Note: the PDK is modified. The flow below ran on IHP SG13G2 with a modified .lib file, in which the cells' delays, pin capacitances and power were randomly rescaled. The results are therefore not those of the original IHP SG13G2. The other PDK files (.lef, .gds, wire RC) are unchanged.

[src/rtl/clk_mon_pkg.sv]
// Shared definitions for the clock frequency monitor: FSM encoding,
// pipeline depths and the acceptance-window helper.
package clk_mon_pkg;

  typedef enum logic [1:0] {
    ST_IDLE = 2'd0,
    ST_FILL = 2'd1,
    ST_GATE = 2'd2
  } state_t;

  localparam int FILL_CYCLES = 2;
  localparam int SYNC_STAGES = 2;

  function automatic logic in_window(input logic [31:0] value,
                                     input logic [31:0] lo,
                                     input logic [31:0] hi);
    return (value >= lo) && (value <= hi);
  endfunction

endpackage

[src/rtl/sync_edge_detect.sv]
// Multi-flop synchronizer followed by an edge register; produces rise and
// any-edge strobes for an asynchronous input in the iCLK domain.
module sync_edge_detect
  import clk_mon_pkg::*;
(
  input  logic iCLK,
  input  logic iRSTb,
  input  logic iIN,
  output logic oRISE,
  output logic oANY
);

  logic [SYNC_STAGES-1:0] r_sync;
  logic                   r_prev;

  always_ff @(posedge iCLK or negedge iRSTb) begin
    if (!iRSTb) begin
      r_sync <= '0;
      r_prev <= 1'b0;
    end else begin
      r_sync <= {r_sync[SYNC_STAGES-2:0], iIN};
      r_prev <= r_sync[SYNC_STAGES-1];
    end
  end

  assign oRISE = r_sync[SYNC_STAGES-1] & ~r_prev;
  assign oANY  = r_sync[SYNC_STAGES-1] ^ r_prev;

endmodule

[src/rtl/clk_freq_monitor.sv]
// Counts rising edges of iMON over a fixed window of iCLK cycles and flags
// out-of-range counts and a stuck input. Define CLK_FREQ_MONITOR_MINMAX_EN
// to track the min/max window count since the last enable.
module clk_freq_monitor
  import clk_mon_pkg::*;
#(
  parameter int GATE_CYCLES  = 1000,
  parameter int CNT_W        = 16,
  parameter int EXP_MIN      = 0,
  parameter int EXP_MAX      = 65535,
  parameter int STUCK_CYCLES = 256
) (
  input  logic             iCLK,
  input  logic             iRSTb,
  input  logic             iEN,
  input  logic             iMON,
  output logic [CNT_W-1:0] oCOUNT,
  output logic             oVALID,
  output logic             oIN_RANGE,
  output logic             oSTUCK,
  output logic [CNT_W-1:0] oMIN_COUNT,
  output logic [CNT_W-1:0] oMAX_COUNT
);

  localparam int FILL_W  = (FILL_CYCLES > 1) ? $clog2(FILL_CYCLES) : 1;
  localparam int GATE_W  = $clog2(GATE_CYCLES);
  localparam int STUCK_W = $clog2(STUCK_CYCLES + 1);

  localparam logic [FILL_W-1:0]  LP_FILL_LAST = FILL_W'(FILL_CYCLES - 1);
  localparam logic [GATE_W-1:0]  LP_GATE_LAST = GATE_W'(GATE_CYCLES - 1);
  localparam logic [STUCK_W-1:0] LP_STUCK_MAX = STUCK_W'(STUCK_CYCLES);
  localparam logic [CNT_W-1:0]   LP_CNT_MAX   = '1;

  state_t             r_state;
  state_t             w_next;
  logic [FILL_W-1:0]  r_fill_cnt;
  logic [GATE_W-1:0]  r_gate_cnt;
  logic [CNT_W-1:0]   r_edge_cnt;
  logic [CNT_W-1:0]   w_edge_sum;
  logic [STUCK_W-1:0] r_stuck_cnt;
  logic [STUCK_W-1:0] w_stuck_nxt;
  logic [CNT_W-1:0]   r_count;
  logic               r_valid;
  logic               r_in_range;
  logic               r_stuck;
  logic               w_rise;
  logic               w_any;
  logic               w_terminal;

  sync_edge_detect u_sync (
    .iCLK  (iCLK),
    .iRSTb (iRSTb),
    .iIN   (iMON),
    .oRISE (w_rise),
    .oANY  (w_any)
  );

  assign w_terminal = (r_state == ST_GATE) && (r_gate_cnt == LP_GATE_LAST);

  // Includes the terminal cycle's strobe so no edge falls between windows.
  assign w_edge_sum = (r_edge_cnt == LP_CNT_MAX) ? r_edge_cnt
                                                 : r_edge_cnt + CNT_W'(w_rise);

  always_comb begin
    w_next = r_state;
    case (r_state)
      ST_IDLE: if (iEN) w_next = ST_FILL;
      ST_FILL: begin
        if (!iEN)                           w_next = ST_IDLE;
        else if (r_fill_cnt == LP_FILL_LAST) w_next = ST_GATE;
      end
      ST_GATE: if (!iEN) w_next = ST_IDLE;
      default: w_next = ST_IDLE;
    endcase
  end

  always_comb begin
    w_stuck_nxt = '0;
    if (r_state == ST_GATE && !w_any) begin
      w_stuck_nxt = (r_stuck_cnt == LP_STUCK_MAX) ? r_stuck_cnt
                                                  : r_stuck_cnt + STUCK_W'(1);
    end
  end

  always_ff @(posedge iCLK or negedge iRSTb) begin
    if (!iRSTb) begin
      r_state     <= ST_IDLE;
      r_fill_cnt  <= '0;
      r_gate_cnt  <= '0;
      r_edge_cnt  <= '0;
      r_stuck_cnt <= '0;
      r_count     <= '0;
      r_valid     <= 1'b0;
      r_in_range  <= 1'b0;
      r_stuck     <= 1'b0;
    end else begin
      r_state     <= w_next;
      r_fill_cnt  <= (r_state == ST_FILL) ? r_fill_cnt + FILL_W'(1) : '0;
      r_gate_cnt  <= (r_state == ST_GATE && !w_terminal) ? r_gate_cnt + GATE_W'(1) : '0;
      r_edge_cnt  <= (r_state == ST_GATE && !w_terminal) ? w_edge_sum : '0;
      r_stuck_cnt <= w_stuck_nxt;
      r_stuck     <= (r_state == ST_GATE) && (r_stuck_cnt == LP_STUCK_MAX);
      r_valid     <= w_terminal;
      if (w_terminal) begin
        r_count    <= w_edge_sum;
        r_in_range <= in_window(32'(w_edge_sum), 32'(EXP_MIN), 32'(EXP_MAX));
      end
    end
  end

  assign oCOUNT    = r_count;
  assign oVALID    = r_valid;
  assign oIN_RANGE = r_in_range;
  assign oSTUCK    = r_stuck;

`ifdef CLK_FREQ_MONITOR_MINMAX_EN
  logic             w_start;
  logic             r_first;
  logic [CNT_W-1:0] r_min;
  logic [CNT_W-1:0] r_max;

  assign w_start = (r_state == ST_IDLE) && (w_next == ST_FILL);

  always_ff @(posedge iCLK or negedge iRSTb) begin
    if (!iRSTb) begin
      r_first <= 1'b0;
      r_min   <= '0;
      r_max   <= '0;
    end else if (w_start) begin
      r_first <= 1'b1;
    end else if (w_terminal) begin
      r_first <= 1'b0;
      if (r_first || (w_edge_sum < r_min)) r_min <= w_edge_sum;
      if (r_first || (w_edge_sum > r_max)) r_max <= w_edge_sum;
    end
  end

  assign oMIN_COUNT = r_min;
  assign oMAX_COUNT = r_max;
`else
  assign oMIN_COUNT = '0;
  assign oMAX_COUNT = '0;
`endif

endmodule

[config.mk]
export PLATFORM = ihp-sg13g2
export DESIGN_NAME = clk_freq_monitor
export DESIGN_NICKNAME = d
export VERILOG_FILES = /design/src/rtl/clk_mon_pkg.sv /design/src/rtl/sync_edge_detect.sv /design/src/rtl/clk_freq_monitor.sv
export SDC_FILE = /design/constraint.sdc
export NUM_CORES = 1
export LEC_CHECK = 0
export BUFFER_PORTS_ARGS = -buffer_cell sg13g2_buf_1
export CAP_MARGIN = 20
export CORE_ASPECT_RATIO = 0.9
export CORE_MARGIN = 22
export CORE_UTILIZATION = 25
export CTS_CLUSTER_SIZE = 6
export DETAILED_ROUTE_END_ITERATION = 8
export LIB_FILES = /design/modified/sg13g2_stdcell_typ_1p20V_25C.lib
export PLACE_DENSITY = 0.44
export SLEW_MARGIN = 20
export SYNTH_ARGS = -nofsm -noshare
export SYNTH_HDL_FRONTEND = slang
export SYNTH_SLANG_ARGS = --single-unit
[constraint.sdc]
create_clock -name iCLK -period 1 [get_ports iCLK]
set_clock_uncertainty 0.2 [all_clocks]
set_input_delay 0.05 -clock iCLK [delete_from_list [all_inputs] [get_ports iCLK]]
set_output_delay 0.05 -clock iCLK [all_outputs]
set_load 0.01 [all_outputs]
[ihp-sg13g2_excerpts/config.mk]
# From ihp-sg13g2/config.mk (excerpt)
# The design's config.mk overrides what is set with ?=.
export DONT_USE_CELLS += \
sg13g2_lgcp_1 \
sg13g2_sighold \
sg13g2_slgcp_1 \
sg13g2_dfrbp_2
export CORE_MARGIN ?= 17.5
export PLACE_DENSITY ?= 0.65
export MIN_ROUTING_LAYER    ?= Metal2
export MAX_ROUTING_LAYER    ?= Metal5
[ihp-sg13g2_excerpts/tech.lef]
# From ihp-sg13g2/lef/sg13g2_tech.lef (excerpt)
LAYER Metal2
  TYPE ROUTING ;
  DIRECTION VERTICAL ;
  PITCH 0.48 ;
  WIDTH 0.20 ;
END Metal2
LAYER Metal3
  TYPE ROUTING ;
  DIRECTION HORIZONTAL ;
  PITCH 0.42 ;
  WIDTH 0.20 ;
END Metal3
LAYER Metal4
  TYPE ROUTING ;
  DIRECTION VERTICAL ;
  PITCH 0.48 ;
  WIDTH 0.20 ;
END Metal4
LAYER Metal5
  TYPE ROUTING ;
  DIRECTION HORIZONTAL ;
  PITCH 0.42 ;
  WIDTH 0.20 ;
END Metal5
# From ihp-sg13g2/lef/sg13g2_stdcell.lef (excerpt)
SITE CoreSite
  CLASS CORE ;
  SIZE 0.48 BY 3.78 ;
END CoreSite
[ihp-sg13g2_excerpts/setRC.tcl]
# From ihp-sg13g2/setRC.tcl (excerpt)
# kohm/um and pF/um, for estimates until the routed wires are extracted.
set_layer_rc -layer Metal2 -resistance 2.53519E-03 -capacitance 1.69121E-04
set_layer_rc -layer Metal3 -resistance 1.54329E-03 -capacitance 1.82832E-04
set_layer_rc -layer Metal4 -resistance 6.31424E-04 -capacitance 1.66454E-04
set_layer_rc -layer Metal5 -resistance 6.84051E-04 -capacitance 8.57431E-05
set_wire_rc -signal -resistance 2.07259E-03 -capacitance 1.73072E-04
set_wire_rc -clock -resistance 2.48603E-03 -capacitance 1.44812E-04
[ihp-sg13g2_excerpts/modified/cells.lib]
/* modified .lib (not the original values) */
/* Excerpt of the modified library that the flow read. Cells: for some kinds of gate, the type with
   the most total area after synthesis of run 1. It also covers part of the worst setup path after
   synthesis of run 1. Delay tables are given for some arcs of that path, cut to the rows and
   columns near its slews and loads. Of an arc's conditions, only those that set its delay on the
   path are kept. The other tables are samples, cut to their first index points. Other cells,
   attributes and tables are omitted. */
/* /design/modified/sg13g2_stdcell_typ_1p20V_25C.lib (modified) */
library (sg13g2_stdcell_typ_1p20V_25C) {
  delay_model : table_lookup;
  capacitive_load_unit (1,pf);
  leakage_power_unit : "1pW";
  time_unit : "1ns";
  voltage_unit : "1V";
  nom_voltage : 1.2;
  power_lut_template (POWER_7x7ds1) {
    variable_1 : input_transition_time;
    variable_2 : total_output_net_capacitance;
  }
  lu_table_template (TIMING_DELAY_7x7ds1) {
    variable_1 : input_net_transition;
    variable_2 : total_output_net_capacitance;
  }
  power_lut_template (passive_POWER_7x1ds1) {
    variable_1 : input_transition_time;
  }
  cell (sg13g2_a21oi_1) {
    area : 9.072;
    cell_leakage_power : 96.1607;
    pin (Y) {
      direction : "output";
      function : "!((A1*A2)+B1)";
      max_capacitance : 0.3;
      timing () {
        related_pin : "A1";
        timing_sense : negative_unate;
        timing_type : combinational;
        cell_rise (TIMING_DELAY_7x7ds1) {
          index_1 ("0.0186, 0.0966");
          index_2 ("0.001, 0.0234");
          values ( \
            "0.0234551, 0.0893515", \
            "0.0363239, 0.105581" \
          );
        }
      }
    }
    pin (A1) {
      direction : "input";
      capacitance : 0.00337559;
    }
    pin (A2) {
      direction : "input";
      capacitance : 0.00341543;
    }
    pin (B1) {
      direction : "input";
      capacitance : 0.00322368;
    }
  }
  cell (sg13g2_and3_1) {
    area : 12.7008;
    cell_leakage_power : 114.396;
    pin (X) {
      direction : "output";
      function : "(A*B*C)";
      max_capacitance : 0.3;
      timing () {
        related_pin : "B";
        timing_sense : positive_unate;
        timing_type : combinational;
        cell_rise (TIMING_DELAY_7x7ds1) {
          index_1 ("0.0186, 0.0966");
          index_2 ("0.001, 0.0234");
          values ( \
            "0.0872122, 0.153623", \
            "0.114207, 0.181253" \
          );
        }
      }
    }
    pin (A) {
      direction : "input";
      capacitance : 0.00258643;
    }
    pin (B) {
      direction : "input";
      capacitance : 0.0025647;
    }
    pin (C) {
      direction : "input";
      capacitance : 0.00257293;
    }
  }
  cell (sg13g2_and4_1) {
    area : 14.5152;
    pin (X) {
      direction : "output";
      function : "(A*B*C*D)";
      max_capacitance : 0.3;
      timing () {
        related_pin : "D";
        timing_sense : positive_unate;
        timing_type : combinational;
        cell_rise (TIMING_DELAY_7x7ds1) {
          index_1 ("0.0186, 0.0966");
          index_2 ("0.001, 0.0234");
          values ( \
            "0.122909, 0.195813", \
            "0.147505, 0.220746" \
          );
        }
      }
    }
    pin (A) {
      direction : "input";
      capacitance : 0.00241717;
    }
    pin (B) {
      direction : "input";
      capacitance : 0.00254571;
    }
    pin (C) {
      direction : "input";
      capacitance : 0.00254101;
    }
    pin (D) {
      direction : "input";
      capacitance : 0.00254913;
    }
  }
  cell (sg13g2_buf_1) {
    area : 7.2576;
    cell_leakage_power : 102.595;
    pin (X) {
      direction : "output";
      function : "A";
      max_capacitance : 0.3;
      timing () {
        related_pin : "A";
        timing_sense : positive_unate;
        timing_type : combinational;
        cell_rise (TIMING_DELAY_7x7ds1) {
          index_1 ("0.0186, 0.0966");
          index_2 ("0.001, 0.0234, 0.039");
          values ( \
            "0.0273355, 0.0634233, 0.0873901", \
            "0.0456359, 0.0820754, 0.106081" \
          );
        }
      }
    }
    pin (A) {
      direction : "input";
      capacitance : 0.00262553;
    }
  }
  cell (sg13g2_dfrbpq_1) {
    area : 48.9888;
    cell_leakage_power : 525.831;
    pin (Q) {
      direction : "output";
      function : "IQ";
      max_capacitance : 0.3;
      timing () {
        related_pin : "CLK";
        timing_sense : non_unate;
        timing_type : rising_edge;
        cell_rise (TIMING_DELAY_7x7ds1) {
          index_1 ("0.0186, 0.0966, 0.174");
          index_2 ("0.001, 0.0234");
          values ( \
            "0.131302, 0.186107", \
            "0.162862, 0.21815", \
            "0.184424, 0.23961" \
          );
        }
      }
    }
    pin (CLK) {
      direction : "input";
      capacitance : 0.00238192;
      internal_power () {
        rise_power (passive_POWER_7x1ds1) {
          index_1 ("0.0186, 0.0966, 0.174");
          values ( \
            "0.00983165, 0.00948784, 0.00951134" \
          );
        }
      }
    }
    pin (D) {
      direction : "input";
      capacitance : 0.00122087;
    }
    pin (RESET_B) {
      direction : "input";
      capacitance : 0.00437453;
    }
    ff (IQ,IQN) {
      clear : "RESET_B'";
      clocked_on : "CLK";
      next_state : "D";
    }
  }
  cell (sg13g2_inv_1) {
    area : 5.4432;
    cell_leakage_power : 51.6626;
    pin (Y) {
      direction : "output";
      function : "!(A)";
      max_capacitance : 0.3;
      timing () {
        related_pin : "A";
        timing_sense : negative_unate;
        timing_type : combinational;
        cell_rise (TIMING_DELAY_7x7ds1) {
          index_1 ("0.0186, 0.0966");
          index_2 ("0.001, 0.0234");
          values ( \
            "0.0100767, 0.0415995", \
            "0.0195184, 0.0624157" \
          );
        }
      }
    }
    pin (A) {
      direction : "input";
      capacitance : 0.00260938;
    }
  }
  cell (sg13g2_nand3_1) {
    area : 9.072;
    cell_leakage_power : 52.3109;
    pin (Y) {
      direction : "output";
      function : "!(A*B*C)";
      max_capacitance : 0.3;
      timing () {
        related_pin : "C";
        timing_sense : negative_unate;
        timing_type : combinational;
        cell_fall (TIMING_DELAY_7x7ds1) {
          index_1 ("0.0186, 0.0966, 0.174");
          index_2 ("0.001, 0.0234, 0.039");
          values ( \
            "0.0354337, 0.119358, 0.176975", \
            "0.0513936, 0.138733, 0.196658", \
            "0.0619312, 0.155113, 0.213802" \
          );
        }
      }
    }
    pin (A) {
      direction : "input";
      capacitance : 0.0025342;
    }
    pin (B) {
      direction : "input";
      capacitance : 0.00264835;
    }
    pin (C) {
      direction : "input";
      capacitance : 0.00262167;
    }
  }
  cell (sg13g2_nor2_1) {
    area : 7.2576;
    cell_leakage_power : 71.3142;
    pin (Y) {
      direction : "output";
      function : "!(A+B)";
      max_capacitance : 0.3;
      timing () {
        related_pin : "B";
        timing_sense : negative_unate;
        timing_type : combinational;
        cell_rise (TIMING_DELAY_7x7ds1) {
          index_1 ("0.0186, 0.0966");
          index_2 ("0.001, 0.0234, 0.039");
          values ( \
            "0.0241017, 0.114161, 0.175424", \
            "0.0396564, 0.138168, 0.199499" \
          );
        }
      }
      internal_power () {
        related_pin : "B";
        rise_power (POWER_7x7ds1) {
          index_1 ("0.0186, 0.0966");
          index_2 ("0.001, 0.0234, 0.039");
          values ( \
            "0.0029629, 0.00351708, 0.00352041", \
            "0.00285225, 0.00318111, 0.00322822" \
          );
        }
      }
    }
    pin (A) {
      direction : "input";
      capacitance : 0.00343597;
    }
    pin (B) {
      direction : "input";
      capacitance : 0.00329854;
    }
  }
  cell (sg13g2_o21ai_1) {
    area : 9.072;
    cell_leakage_power : 122.841;
    pin (Y) {
      direction : "output";
      function : "!((A1+A2)*B1)";
      max_capacitance : 0.3;
      timing () {
        related_pin : "A1";
        timing_sense : negative_unate;
        timing_type : combinational;
        cell_rise (TIMING_DELAY_7x7ds1) {
          index_1 ("0.0186, 0.0966");
          index_2 ("0.001, 0.0234, 0.039");
          values ( \
            "0.0494627, 0.165484, 0.244928", \
            "0.0705577, 0.189464, 0.269117" \
          );
        }
      }
    }
    pin (A1) {
      direction : "input";
      capacitance : 0.00293325;
    }
    pin (A2) {
      direction : "input";
      capacitance : 0.00290632;
    }
    pin (B1) {
      direction : "input";
      capacitance : 0.00279238;
    }
  }
  cell (sg13g2_or2_1) {
    area : 9.072;
    cell_leakage_power : 89.6181;
    pin (X) {
      direction : "output";
      function : "(A+B)";
      max_capacitance : 0.3;
      timing () {
        related_pin : "A";
        timing_sense : positive_unate;
        timing_type : combinational;
        cell_rise (TIMING_DELAY_7x7ds1) {
          index_1 ("0.0186, 0.0966");
          index_2 ("0.001, 0.0234");
          values ( \
            "0.0332564, 0.0721812", \
            "0.0551829, 0.0944165" \
          );
        }
      }
    }
    pin (A) {
      direction : "input";
      capacitance : 0.00222187;
    }
    pin (B) {
      direction : "input";
      capacitance : 0.00206741;
    }
  }
  cell (sg13g2_tielo) {
    area : 7.2576;
    cell_leakage_power : 61.8974;
    pin (L_LO) {
      direction : "output";
      function : "0";
    }
  }
  cell (sg13g2_xor2_1) {
    area : 14.5152;
    cell_leakage_power : 120.131;
    pin (X) {
      direction : "output";
      function : "(A^B)";
      max_capacitance : 0.3;
      timing () {
        related_pin : "B";
        timing_sense : positive_unate;
        timing_type : combinational;
        when : "!A";
        cell_fall (TIMING_DELAY_7x7ds1) {
          index_1 ("0.0186, 0.0966");
          index_2 ("0.001, 0.0234");
          values ( \
            "0.0607234, 0.106407", \
            "0.0841335, 0.130901" \
          );
        }
      }
      internal_power () {
        related_pin : "B";
        rise_power (POWER_7x7ds1) {
          index_1 ("0.0186, 0.0966");
          index_2 ("0.001, 0.0234, 0.039");
          values ( \
            "0.00890586, 0.0083811, 0.0081098", \
            "0.00803248, 0.0079629, 0.00778762" \
          );
        }
      }
    }
    pin (A) {
      direction : "input";
      capacitance : 0.00574527;
    }
    pin (B) {
      direction : "input";
      capacitance : 0.00513561;
    }
  }
}
(results with the modified .lib)
== Use of the excerpt's cells after synthesis of run 1 ==
{| class="wikitable"
|+ Instances and area
! cell !! count !! area of all instances (um^2)
|-
| dfrbpq_1 || 60 || 2939.3
|-
| nor2_1 || 56 || 406.4
|-
| xor2_1 || 19 || 275.8
|-
| buf_1 || 35 || 254.0
|-
| a21oi_1 || 26 || 235.9
|-
| nand3_1 || 12 || 108.9
|-
| and3_1 || 6 || 76.2
|-
| and4_1 || 4 || 58.1
|-
| inv_1 || 6 || 32.7
|-
| o21ai_1 || 1 || 9.1
|-
| or2_1 || 1 || 9.1
|-
| tielo || 1 || 7.3
|-
| types not in the excerpt (13) || 60 || 631.4
|-
| total || 287 || 5044.0
|}

== Cell delays on the worst setup path before layout of run 1 ==
No wires, ideal clock.

* Path type: flip-flop to flip-flop
* Clock arrival at the launching flip-flop: 0.0000 ns

{| class="wikitable"
|+ Arc by arc
! cell !! pins !! edges !! slew at the input (ns) !! fanout !! load (pF) !! cell delay (ns)
|-
| dfrbpq_1 || CLK -> Q || rise -> rise || 0.0000 || 5 || 0.0166 || 0.1618
|-
| and3_1 || B -> X || rise -> rise || 0.0647 || 4 || 0.0132 || 0.1394
|-
| and4_1 || D -> X || rise -> rise || 0.0624 || 4 || 0.0133 || 0.1770
|-
| nand3_1 || C -> Y || rise -> fall || 0.0690 || 1 || 0.0050 || 0.0613
|-
| xor2_1 || B -> X || fall -> fall || 0.0444 || 1 || 0.0032 || 0.0730
|-
| nor2_1 || B -> Y || fall -> rise || 0.0334 || 1 || 0.0012 || 0.0279
|}

* Arrival: 0.6405 ns
* Required time: 0.7020 ns
* Setup slack: 0.0615 ns

(results with the modified .lib)
==> Flow_metrics.wiki, run 1 <==
{| class="wikitable"
! Metric !! Value
|-
| Number of pins exceeding their max-slew limit in the final report || 0
|-
| Worst Tran Pin Value || roughly 0.14 ns
|-
| Floorplan core area || 19700 sq um
|-
| Post-synthesis register bit count || 60
|-
| Total of buffers placed on input and output ports || 22
|-
| Number of nets with antenna violations after detailed routing || 0
|-
| Distinct cell type count after synthesis || 25
|-
| Overall overflow remaining after global route || 0
|-
| Number of remaining DRC errors || 0
|-
| Floorplan row count || 35
|-
| Share of cells above drive strength 1 || 0.114
|-
| Number of global-route vias before repair || 2268
|-
| Largest vdd supply drop || 7.07 mV
|-
| Category of the worst setup path capture point || flip-flop
|-
| Global routing usage summed across all routing layers || 0.0373
|-
| Launching element type of the critical path || flip-flop
|-
| Sequential cell area || 2940 sq um
|-
| TritonCTS sink count || 60
|-
| Total count of hold-check failures in the final report || 0
|-
| Post-detail-place hpwl || between 7000 and 8000 microns
|-
| Power Density || 1080 nW/um^2
|-
| Number of max-capacitance violations reported || 0
|-
| Clock buffer count from CTS || 17
|-
| Remaining max-slew budget at the tightest pin || 0.942
|-
| Maximum number of pins on one net before global-route repair || 17
|-
| Required time of the critical path || 0.86 ns
|-
| Peak clock frequency supported by timing || 1.04 GHz
|-
| CTS max path bufs || 2
|-
| Most common library cell in the layout ignoring fill and taps || dfrbpq_1
|-
| Initial antenna violation count || 0
|-
| Number of vias after detailed routing || 2000
|-
| Leakage Power || roughly 910 nW
|-
| Register clock-pin slew on the reported worst setup and hold paths || 0.01 ns
|-
| Cell area after technology mapping || slightly above 5000 sq um
|-
| Setup TNS || 0 ns
|-
| Post-Syn Instances || between 200 and 300
|-
| Avg Inst Size Synth || 17.6 sq um
|-
| Ys Warns || 1
|-
| H-tree levels || 4
|-
| Iteration count of the initial detailed-routing pass || 4
|-
| Violated checks || fanout limit
|-
| Post-placement cell area || 5530 sq um
|-
| Fillcell total || about 1.3k
|-
| Seq/Total Area, Yosys || 0.583
|-
| Total area of multi-input combinational cells || 1780 sq um
|-
| WP data arrival || between 0.8 and 0.9 ns
|-
| Aggregate routed wire length || 9070 microns
|-
| Shortest period the worst path allows || a little under 1 ns
|-
| Die boundary width || about 190 microns
|-
| Number of antenna repair diodes || 0
|-
| Die area || 34600 sq um
|-
| Total I/O pin count || 55
|-
| Worst hold path class || reg2reg
|-
| Vertical extent of the die || approximately 180 microns
|-
| Design Power || 6.97 mW
|-
| Synthesis-to-layout area growth || 28.0%
|-
| Core occupancy in the finished layout || 0.327
|-
| First DRT Iteration DRCs || 47
|-
| CTS tree || done
|-
| Commonest non-fill, non-tap cells in the layout || dfrbpq_1, buf_1, nor2_1
|-
| Outcome || finished with violations
|-
| Final Net Count || 378
|-
| Biggest fanout along the worst timing path || 4
|-
| Post-route standard cell area excluding fillers || 6460 sq um
|-
| Worst hold slack across all endpoints || 0.0103 ns
|-
| Max-fanout violation count || 1
|-
| Root Buffer Master || buf_8
|-
| Type of the worst setup path || reg2reg
|-
| Setup repair after global routing missed its margin || yes
|-
| Final setup vio count || 0
|-
| Initial core utilization || 0.255
|-
| Vias per cell || 5.32
|-
| Weighted congestion reported at the end of routability-driven placement || 0.493
|-
| Well tap count || 0
|-
| Clock latency at the later pin of the worst-skew pair || 0.16 ns
|-
| Wirelength per Cell || 24.1 microns
|-
| Part of the cycle the worst path needs || 0.964
|-
| Wire length of the first global-routing pass || 14100 microns
|}
## flip-flops by register name, indices dropped and copies added (netlist names)
register / count
r_stuck_cnt: 9
oIN_RANGE: 1
r_gate_cnt: 10
u_sync.r_prev: 1
oVALID: 1
r_fill_cnt: 1
r_edge_cnt: 16
u_sync.r_sync: 2
oCOUNT: 16
oSTUCK: 1
r_state: 2
## worst max-delay path: stages, from the launching register on
cell,delay [ns]
dfrbpq_1,0.15
and3_1,0.11
and3_2,0.13
and3_1,0.14
buf_2,0.06
a21oi_1,0.03
nor2_1,0.04
## metal layers
layer   global-route usage  up-vias  routed length [microns]
Metal3              0.0637        8                     4150
Metal1                   -     1113                        -
Metal5                   0        -                        0
Metal4                   0        0                       29
Metal2              0.0882      879                     4890
## per-stage QoR
step | instances | setup slack [ns]
after floorplan | 318 | 0.0615
after global placement | 347 | 0.00289
after detailed placement | 347 | 0.00597
after CTS | 374 | 0.000234
after global routing | 376 | -0.0106
final | 376 | 0.0358
## cell usage after synthesis
cell      instances  area share
dfrbpq_1         60        0.58
nor2_1           56       0.081
buf_1            35       0.050
a21oi_1          26       0.047
xor2_1           19       0.055
nand3_1          12       0.022
xnor2_1          11       0.032
nand2_1           9       0.013
nand2b_1          7       0.013
and3_1            6       0.015
inv_1             6      0.0065
nand4_1           6       0.013
and2_1            5      0.0090
buf_2             5      0.0090
nor3_1            5      0.0090
and4_1            4       0.012
nor2b_1           4      0.0072
nor4_1            4      0.0086
a21o_1            1      0.0025
buf_4             1      0.0029
nand3b_1          1      0.0025
nor4_2            1      0.0043
o21ai_1           1      0.0018
or2_1             1      0.0018
tielo             1      0.0014
## path summary, 6_finish.rpt
check | from | to | slack [ns] | cells after the start
worst max-delay path | r_edge_cnt[13]$_DFF_PN0_ | r_edge_cnt[8]$_DFF_PN0_ | 0.04 | 6
worst min-delay path | r_fill_cnt$_DFF_PN0_ | r_fill_cnt$_DFF_PN0_ | 0.01 | 1
worst max register to register | r_edge_cnt[13]$_DFF_PN0_ | r_edge_cnt[8]$_DFF_PN0_ | 0.04 | 6
worst min register to register | r_fill_cnt$_DFF_PN0_ | r_fill_cnt$_DFF_PN0_ | 0.01 | 1
max in group asynchronous | iRSTb | r_edge_cnt[10]$_DFF_PN0_ | 0.31 | 4
min in group asynchronous | iRSTb | r_state[1]$_DFFE_PN0P_ | 0.11 | 2
## kinds of logic after synthesis
kind of cell    synth area share
buf+inv                   0.0687
simple gates               0.210
other cells              0.00144
xor+xnor                  0.0863
compound gates            0.0511
flops                      0.583
## power by group
group | internal, mW | switching, mW | total [mW]
Clock | 2.98 | 0.896 | 3.87
Combinational | 0.0610 | 0.0962 | 0.157
Sequential | 2.93 | 0.0111 | 2.94
Total | 5.97 | 1.00 | 6.97
## layout make-up
cell class | instances | share of cell area
flip-flops and latches | 60 | 0.456
multi-input cells | 179 | 0.276
clock buffers | 17 | 0.116
repair buffers | 78 | 0.108
tie cells | 32 | 0.0360
inverters | 6 | 0.00506
clock inverters | 4 | 0.00337
## repair_timing
item | in CTS | in global routing
hold buffers | 6 | 0
resized for setup | 0 | 14
setup buffers | 0 | 2
endpoints found under the hold margin | 16 | 0
setup endpoints to repair | 0 | 34
Power figures use the tool's default switching activity.
==> run 2, diff against run 1 <==
--- a/config.mk
+++ b/config.mk
@@ -5,10 +5,11 @@
 export SDC_FILE = /design/constraint.sdc
 export NUM_CORES = 1
 export LEC_CHECK = 0
+export ABC_CLOCK_PERIOD_IN_PS = 1000
 export BUFFER_PORTS_ARGS = -buffer_cell sg13g2_buf_1
 export CAP_MARGIN = 20
 export CORE_ASPECT_RATIO = 0.9
-export CORE_MARGIN = 22
+export CORE_MARGIN = 20
 export CORE_UTILIZATION = 25
 export CTS_CLUSTER_SIZE = 6
 export DETAILED_ROUTE_END_ITERATION = 8
@@ -17,4 +18,5 @@
 export SLEW_MARGIN = 20
 export SYNTH_ARGS = -nofsm -noshare
 export SYNTH_HDL_FRONTEND = slang
+export SYNTH_HIERARCHICAL = 1
 export SYNTH_SLANG_ARGS = --single-unit
(results with the modified .lib)
==> run 2 against run 1 <==
  * The run still ends with fanout limit unresolved
  * Power increased by 0.21%
  * Critical path depth increased by 2
  * Synthesized area increased by 0.11%
  * Sequential power about the same
  * Fmax increased by 2.1%
  * Via count decreased by 0.75%
  * Highest routed layer is now Metal5
==> Flow_metrics.wiki, run 2 <==
{| class="wikitable"
! Metric !! Value
|-
| Cell Chain, Critical Path || nor2b_2 > nand4_1 > buf_4 > nor2_2 > buf_2 > nand3_1 > xor2_1 > a22oi_1
|-
| Metal2 GRT Util || 0.0948 (+0.00659)
|-
| Die boundary width || 190 microns (-2.0%)
|-
| Initial core utilization || 0.263 (+0.00780)
|-
| First DRT Iteration DRCs || 79 (+68%)
|-
| Clock latency at the later pin of the worst-skew pair || 0.16 ns (about the same)
|-
| Slowest cell on crit path || dfrbpq_2
|-
| Library cell with the highest instance count after synthesis || dfrbpq_1
|-
| Largest vdd supply drop || 36.0 mV (+410%)
|-
| Power Density || 1090 nW/um^2 (+1.1%)
|-
| Number of cell instances on the worst register-to-register path || 8 (+2)
|-
| Design Power || 6.99 mW (+0.21%)
|-
| Metal4 routing resource usage after global routing || 0 (unchanged)
|-
| CTS tree || done
|-
| WP data arrival || 0.80 ns (-0.02 ns)
|-
| Maximum number of pins on one net before global-route repair || 17 (unchanged)
|-
| Well tap count || 0 (unchanged)
|-
| Vertical extent of the die || 175 microns (-2.2%)
|-
| Outcome || finished with violations
|-
| Setup TNS || 0 ns (unchanged)
|-
| Worst Tran Pin Value || 0.114 ns (-0.0303 ns)
|-
| Number of global-route vias before repair || 2201 (-3.0%)
|-
| Worst hold slack across all endpoints || 0.00742 ns (-0.00285 ns)
|-
| Share of cells above drive strength 1 || 0.110 (-0.00415)
|-
| Commonest non-fill, non-tap cells in the layout || dfrbpq_1, buf_1, tielo
|-
| Core occupancy in the finished layout || 0.334 (+0.00668)
|-
| Root Buffer Master || buf_8
|-
| Simple-gate area share of the yosys netlist || 0.186 (-0.0239)
|-
| Synthesis-to-layout area growth || 26.7%
|-
| Register clock-pin slew on the reported worst setup and hold paths || 0.01 ns (about the same)
|-
| Global routing usage summed across all routing layers || 0.0392 (+0.00184)
|-
| Overall overflow remaining after global route || 0 (unchanged)
|-
| Part of the cycle the worst path needs || 0.945 (-0.0194)
|-
| Aggregate routed wire length || 8970 microns (-1.2%)
|-
| Seq/Total Area, Yosys || 0.582 (-0.000589)
|-
| Placed insts || 339 (-2.3%)
|-
| Type of the worst setup path || reg2reg
|-
| Die area || 33200 sq um (-4.2%)
|-
| Violated checks || fanout limit
|-
| Wire length of the first global-routing pass || 14300 microns (+1.5%)
|-
| Fillcell total || 1240 (-4.5%)
|-
| Required time of the critical path || 0.86 ns (about the same)
|-
| Max-fanout violation count || 1 (unchanged)
|-
| Weighted congestion reported at the end of routability-driven placement || 0.498 (+1.0%)
|-
| Dominant combinational cell family by area after synthesis || simple AND/OR/NAND/NOR gates
|-
| Most used standard cells in the synthesized netlist || dfrbpq_1, buf_1, nor2_1
|-
| Floorplan row count || 34 (-2.9%)
|-
| Fraction of the mapped netlist area in compound gates || 0.0729 (+0.0218)
|-
| Most common library cell in the layout ignoring fill and taps || dfrbpq_1
|-
| Metal3 Track Usage GR || 0.0651 (+0.00136)
|-
| Total count of hold-check failures in the final report || 0 (unchanged)
|-
| Peak clock frequency supported by timing || 1.06 GHz (+2.1%)
|-
| Post-synthesis register bit count || 60 (unchanged)
|-
| Final setup vio count || 0 (unchanged)
|-
| R2R Setup Slk || 0.06 ns (+0.02 ns)
|-
| Timing startpoint of the critical path || u_sync/r_sync[1]$_DFF_PN0_
|-
| Clock buffer count from CTS || 17 (unchanged)
|-
| Remaining max-slew budget at the tightest pin || 0.954 (+0.0121)
|-
| TritonCTS sink count || 60 (unchanged)
|-
| Crit Reg-Reg Endpoint || oCOUNT[13]$_DFFE_PN0P_
|-
| Worst hold path class || reg2reg
|-
| Most common flop cell mapped by yosys || dfrbpq_1
|-
| Ys Warns || 4 (+3)
|-
| Peak-usage layer in the global routing report || Metal2
|-
| Shortest period the worst path allows || 0.945 ns (-0.0194 ns)
|-
| Iteration count of the initial detailed-routing pass || 4 (unchanged)
|-
| Number of pins exceeding their max-slew limit in the final report || 0 (unchanged)
|-
| Number of nets with antenna violations after detailed routing || 0 (unchanged)
|-
| Total I/O pin count || 55 (unchanged)
|-
| Setup crit end || oCOUNT[13]$_DFFE_PN0P_
|-
| Mux share of post-synthesis cell area || 0.00359 (+0.00359)
|-
| CTS max path bufs || 2 (unchanged)
|-
| Xor and xnor fraction of the mapped netlist area || 0.0747 (-0.0116)
|-
| Post-detail-place hpwl || 6830 microns (-2.8%)
|-
| Cell taking the most area after synthesis || dfrbpq_1
|-
| Avg Inst Size Synth || 17.7 sq um (+0.46%)
|-
| Number of remaining DRC errors || 0 (unchanged)
|-
| Launching element type of the critical path || flip-flop
|-
| Cell area after technology mapping || 5050 sq um (+0.11%)
|-
| Number of antenna repair diodes || 0 (unchanged)
|-
| Top-area cell type share of the netlist area || 0.582 (-0.000589)
|-
| H-tree levels || 4 (unchanged)
|-
| Leakage Power || 880 nW (-3.4%)
|-
| Non-Filler Instances || 372 (-1.1%)
|-
| Worst r2r src || u_sync/r_sync[1]$_DFF_PN0_
|-
| Largest cells by area after synthesis || dfrbpq_1, buf_1, nor2_1
|-
| Biggest fanout along the worst timing path || 7 (+3)
|-
| Initial antenna violation count || 0 (unchanged)
|-
| Vias per cell || 5.34 (+0.32%)
|-
| Total of buffers placed on input and output ports || 22 (unchanged)
|-
| Number of vias after detailed routing || 1985 (-0.75%)
|-
| Distinct cell type count after synthesis || 31 (+24%)
|-
| Post-Syn Instances || 286 (-0.35%)
|-
| Wirelength per Cell || 24.1 microns (about the same)
|-
| Number of max-capacitance violations reported || 0 (unchanged)
|-
| Final Net Count || 374 (-1.1%)
|-
| Floorplan core area || 19200 sq um (-2.9%)
|-
| Category of the worst setup path capture point || flip-flop
|-
| Worst path max stage delay || 0.15 ns (about the same)
|}
[run 2: layout make-up]
cell class                      count  area, sq um  share of cell area
Timing Repair Buffer               77          657               0.103
Clock buffer                       17          749               0.117
Inverter                           13         70.8              0.0111
Sequential cell                    60         2940               0.460
Tie cell                           32          232              0.0363
Clock inverter                      4         21.8             0.00340
Multi-Input combinational cell    169         1730               0.270
[run 2: routing by layer]
metal   vias up  routed length [microns]
Metal5        -                        3
Metal4        2                       50
Metal3       12                     4200
Metal2      863                     4710
Metal1     1108                        -
[run 2: timing repair]
| action | CTS | global route |
|---|---|---|
| hold buffers | 7 | 0 |
| pin swaps | 0 | 6 |
| gates cloned | 0 | 0 |
| endpoints found under the setup margin | 1 | 16 |
| hold endpoints to repair | 28 | 0 |
| setup buffers | 0 | 5 |
| resized for setup | 1 | 3 |
[run 2: logic make-up (layout without fill, tap and decap cells)]
| kind of cell | count (synthesis) | count (layout) |
|---|---|---|
| AO/OA/AOI/OAI | 37 | 37 |
| other | 1 | 32 |
| flip-flops | 60 | 60 |
| AND/OR/NAND/NOR | 105 | 105 |
| multiplexers | 1 | 1 |
| XOR/XNOR | 26 | 26 |
| buffers and inverters | 56 | 111 |
[run 2: worst min-delay path by stage]
stage / depth (start not counted) / start / slack (ns) / end
2_1_floorplan: 0 / iMON / -0.12 / u_sync/r_sync[0]$_DFF_PN0_
3_3_place_gp: 1 / iMON / -0.09 / u_sync/r_sync[0]$_DFF_PN0_
3_5_place_dp: 1 / iMON / -0.09 / u_sync/r_sync[0]$_DFF_PN0_
4_1_cts: 2 / oCOUNT[7]$_DFFE_PN0P_ / 0.01 / oCOUNT[7]$_DFFE_PN0P_
5_1_grt: 2 / oCOUNT[11]$_DFFE_PN0P_ / 0.02 / oCOUNT[11]$_DFFE_PN0P_
6_report: 2 / oCOUNT[9]$_DFFE_PN0P_ / 0.007 / oCOUNT[9]$_DFFE_PN0P_
[run 2: critical path: cells and delay by family (launching register included)]
kind,cells,cell delay (ns)
flops,1,0.15
xor+xnor,1,0.09
simple gates,4,0.26
buf+inv,2,0.11
compound gates,1,0.04
[run 2: stage by stage]
stage | area, sq um | worst slack (ns)
floorplan | 5270 | 0.0564
global placement | 5440 | 0.0314
detailed placement | 5440 | 0.00891
CTS | 6340 | 0.0104
global route | 6400 | -0.00572
finish | 6400 | 0.0552
[run 2: where the power goes]
part           internal (mW)  total [mW]  switching (mW)
Sequential              2.93        2.94          0.0115
Combinational         0.0593       0.153          0.0935
Clock                   2.98        3.89           0.914
Total                   5.97        6.99            1.02
==> run 3, diff against run 2 <==
--- a/config.mk
+++ b/config.mk
@@ -6,15 +6,15 @@
 export NUM_CORES = 1
 export LEC_CHECK = 0
 export ABC_CLOCK_PERIOD_IN_PS = 1000
-export BUFFER_PORTS_ARGS = -buffer_cell sg13g2_buf_1
 export CAP_MARGIN = 20
 export CORE_ASPECT_RATIO = 0.9
 export CORE_MARGIN = 20
 export CORE_UTILIZATION = 25
 export CTS_CLUSTER_SIZE = 6
 export DETAILED_ROUTE_END_ITERATION = 8
+export DONT_BUFFER_PORTS = 1
 export LIB_FILES = /design/modified/sg13g2_stdcell_typ_1p20V_25C.lib
-export PLACE_DENSITY = 0.44
+export PLACE_DENSITY = 0.4
 export SLEW_MARGIN = 20
 export SYNTH_ARGS = -nofsm -noshare
 export SYNTH_HDL_FRONTEND = slang
(results with the modified .lib)
==> run 3 against run 2 <==
  * The flow still finishes with violations (fanout limit)
  * Largest power group unchanged
  * Power down 0.18%
  * Via count down 4.8%
  * Fmax down 1.4%
  * Sequential cell count unchanged
  * Clock power about the same
  * Largest cell class unchanged
  * Wire length down 3.5%
  * Combinational power down 5%
  * Final cell count down 8.9%
  * Die area unchanged
==> Flow_metrics.wiki, run 3 (synthesis results as in run 2) <==
{| class="wikitable"
! Metric !! Value
|-
| Maximum number of pins on one net before global-route repair || 61 (+44)
|-
| Number of nets with antenna violations after detailed routing || 0 (unchanged)
|-
| Initial core utilization || 0.263 (unchanged)
|-
| Worst hold path class || reg2reg
|-
| Number of antenna repair diodes || 0 (unchanged)
|-
| WP data arrival || 0.82 ns (+0.02 ns)
|-
| TritonCTS sink count || 60 (unchanged)
|-
| Most common library cell in the layout ignoring fill and taps || dfrbpq_1
|-
| Worst Tran Pin Value || 0.135 ns (+0.0205 ns)
|-
| Total of buffers placed on input and output ports || 0 (-100%)
|-
| Post-route standard cell area excluding fillers || 6190 sq um (-3.3%)
|-
| Number of global-route vias before repair || 2064 (-6.2%)
|-
| Vertical extent of the die || 175 microns (unchanged)
|-
| Final setup vio count || 0 (unchanged)
|-
| Type of the worst setup path || reg2reg
|-
| First DRT Iteration DRCs || 117 (+48%)
|-
| Number of vias after detailed routing || 1889 (-4.8%)
|-
| Final WS setup || 0.0418 ns (-0.0134 ns)
|-
| Post-placement cell area || 5210 sq um (-4.3%)
|-
| Number of remaining DRC errors || 0 (unchanged)
|-
| Wire length of the first global-routing pass || 13700 microns (-4.2%)
|-
| Vias per cell || 5.57 (+4.4%)
|-
| Well tap count || 0 (unchanged)
|-
| Largest vdd supply drop || 22.6 mV (-37%)
|-
| Max-fanout violation count || 2 (+1)
|-
| Register clock-pin slew on the reported worst setup and hold paths || 0.01 ns (about the same)
|-
| Share of cells above drive strength 1 || 0.0973 (-0.0129)
|-
| Die area || 33200 sq um (unchanged)
|-
| Weighted congestion reported at the end of routability-driven placement || 0.480 (-3.6%)
|-
| Total I/O pin count || 55 (unchanged)
|-
| Power Density || 1130 nW/um^2 (+3.2%)
|-
| Iteration count of the initial detailed-routing pass || 4 (unchanged)
|-
| Post-Place Setup Slack || 0.0116 ns (+0.00270 ns)
|-
| Initial antenna violation count || 0 (unchanged)
|-
| Die boundary width || 190 microns (unchanged)
|-
| Launching element type of the critical path || flip-flop
|-
| Required time of the critical path || 0.86 ns (about the same)
|-
| Number of pins exceeding their max-slew limit in the final report || 0 (unchanged)
|-
| Total count of hold-check failures in the final report || 0 (unchanged)
|-
| Remaining max-slew budget at the tightest pin || 0.946 (-0.00817)
|-
| Worst hold slack across all endpoints || 0.00917 ns (+0.00175 ns)
|-
| Biggest fanout along the worst timing path || 7 (unchanged)
|-
| Part of the cycle the worst path needs || 0.958 (+0.0134)
|-
| Commonest non-fill, non-tap cells in the layout || dfrbpq_1, tielo, buf_1
|-
| CTS tree || done
|-
| Root Buffer Master || buf_8
|-
| Category of the worst setup path capture point || flip-flop
|-
| Overall overflow remaining after global route || 0 (unchanged)
|-
| Violated checks || fanout limit
|-
| Clock buffer count from CTS || 17 (unchanged)
|-
| Global routing usage summed across all routing layers || 0.0374 (-0.00179)
|-
| Post-detail-place hpwl || 6230 microns (-8.8%)
|-
| Final Net Count || 341 (-8.8%)
|-
| CTS max path bufs || 2 (unchanged)
|-
| Number of max-capacitance violations reported || 0 (unchanged)
|-
| Peak clock frequency supported by timing || 1.04 GHz (-1.4%)
|-
| Core occupancy in the finished layout || 0.322 (-0.0111)
|-
| Outcome || finished with violations
|-
| Shortest period the worst path allows || 0.958 ns (+0.0134 ns)
|-
| Leakage Power || 893 nW (+1.4%)
|-
| Wirelength per Cell || 25.5 microns (+5.9%)
|-
| Floorplan core area || 19200 sq um (unchanged)
|-
| Floorplan row count || 34 (unchanged)
|-
| H-tree levels || 4 (unchanged)
|-
| Clock latency at the later pin of the worst-skew pair || 0.16 ns (about the same)
|-
| Synthesis-to-layout area growth || 22.5%
|-
| Aggregate routed wire length || 8650 microns (-3.5%)
|}
==> run 3: cell types whose count changed in the layout (fill, tap and decap cells not counted) <==
cell	previous run	this run
buf_1	57	31
buf_2	11	2
buf_4	2	3
dfrbpq_2	1	0
dfrbpq_1	59	60
buf_16	16	17
==> run 3: layout make-up <==
cell class | instances | area (sq um)
fillers | 1246 | 13000
flip-flops and latches | 60 | 2940
multi-input cells | 169 | 1730
clock buffers | 17 | 749
repair buffers | 44 | 446
tie cells | 32 | 232
inverters | 13 | 70.8
clock inverters | 4 | 21.8
==> run 3: repair_timing <==
action / 4_1_cts / 5_1_grt
gates resized for setup: 0 / 3
setup buffers: 0 / 3
hold endpoints to repair: 64 / 60
setup endpoints to repair: 0 / 20
hold buffers: 6 / 2
==> run 3: per-layer routing <==
layer | vias up | track usage | routed length [microns]
Metal5 | - | 0 | 0
Metal4 | 0 | 0 | 94
Metal3 | 13 | 0.0618 | 3800
Metal2 | 827 | 0.0909 | 4760
Metal1 | 1049 | - | -
==> run 3: report_power, final <==
group | total, mW | switching, mW | internal, mW
combinational | 0.146 | 0.0889 | 0.0565
clock | 3.89 | 0.910 | 2.98
sequential | 2.94 | 0.0116 | 2.93
==> run 3: final timing paths <==
kind / slack (ns) / from / to / cells past startpoint
max: 0.04 / u_sync/r_sync[1]$_DFF_PN0_ / oCOUNT[4]$_DFFE_PN0P_ / 7
min: 0.009 / u_sync/r_sync[1]$_DFF_PN0_ / u_sync/r_prev$_DFF_PN0_ / 1
max reg2reg: 0.04 / u_sync/r_sync[1]$_DFF_PN0_ / oCOUNT[4]$_DFFE_PN0P_ / 7
min reg2reg: 0.009 / u_sync/r_sync[1]$_DFF_PN0_ / u_sync/r_prev$_DFF_PN0_ / 1
max in group asynchronous: 0.48 / iRSTb / r_edge_cnt[13]$_DFF_PN0_ / 2
min in group asynchronous: 0.09 / iRSTb / r_gate_cnt[7]$_DFF_PN0_ / 2
==> run 3: metrics by stage <==
step                setup TNS (ns)  instances  power (mW)
floorplan                        0        317        3.05
global route              -0.00910        339        7.15
finish                           0        339        6.97
detailed placement               0        307        3.03
global placement                 0        307        3.03
CTS                              0        334        6.99
==> run 3: worst max-delay path, cell delays in order (launching register included) <==
cell and delay [ns]:
dfrbpq_1 0.14, nor2b_2 0.07, nand4_1 0.08, buf_4 0.07, nor2_2 0.08, xnor2_1 0.08
and2_1 0.11, o21ai_1 0.04
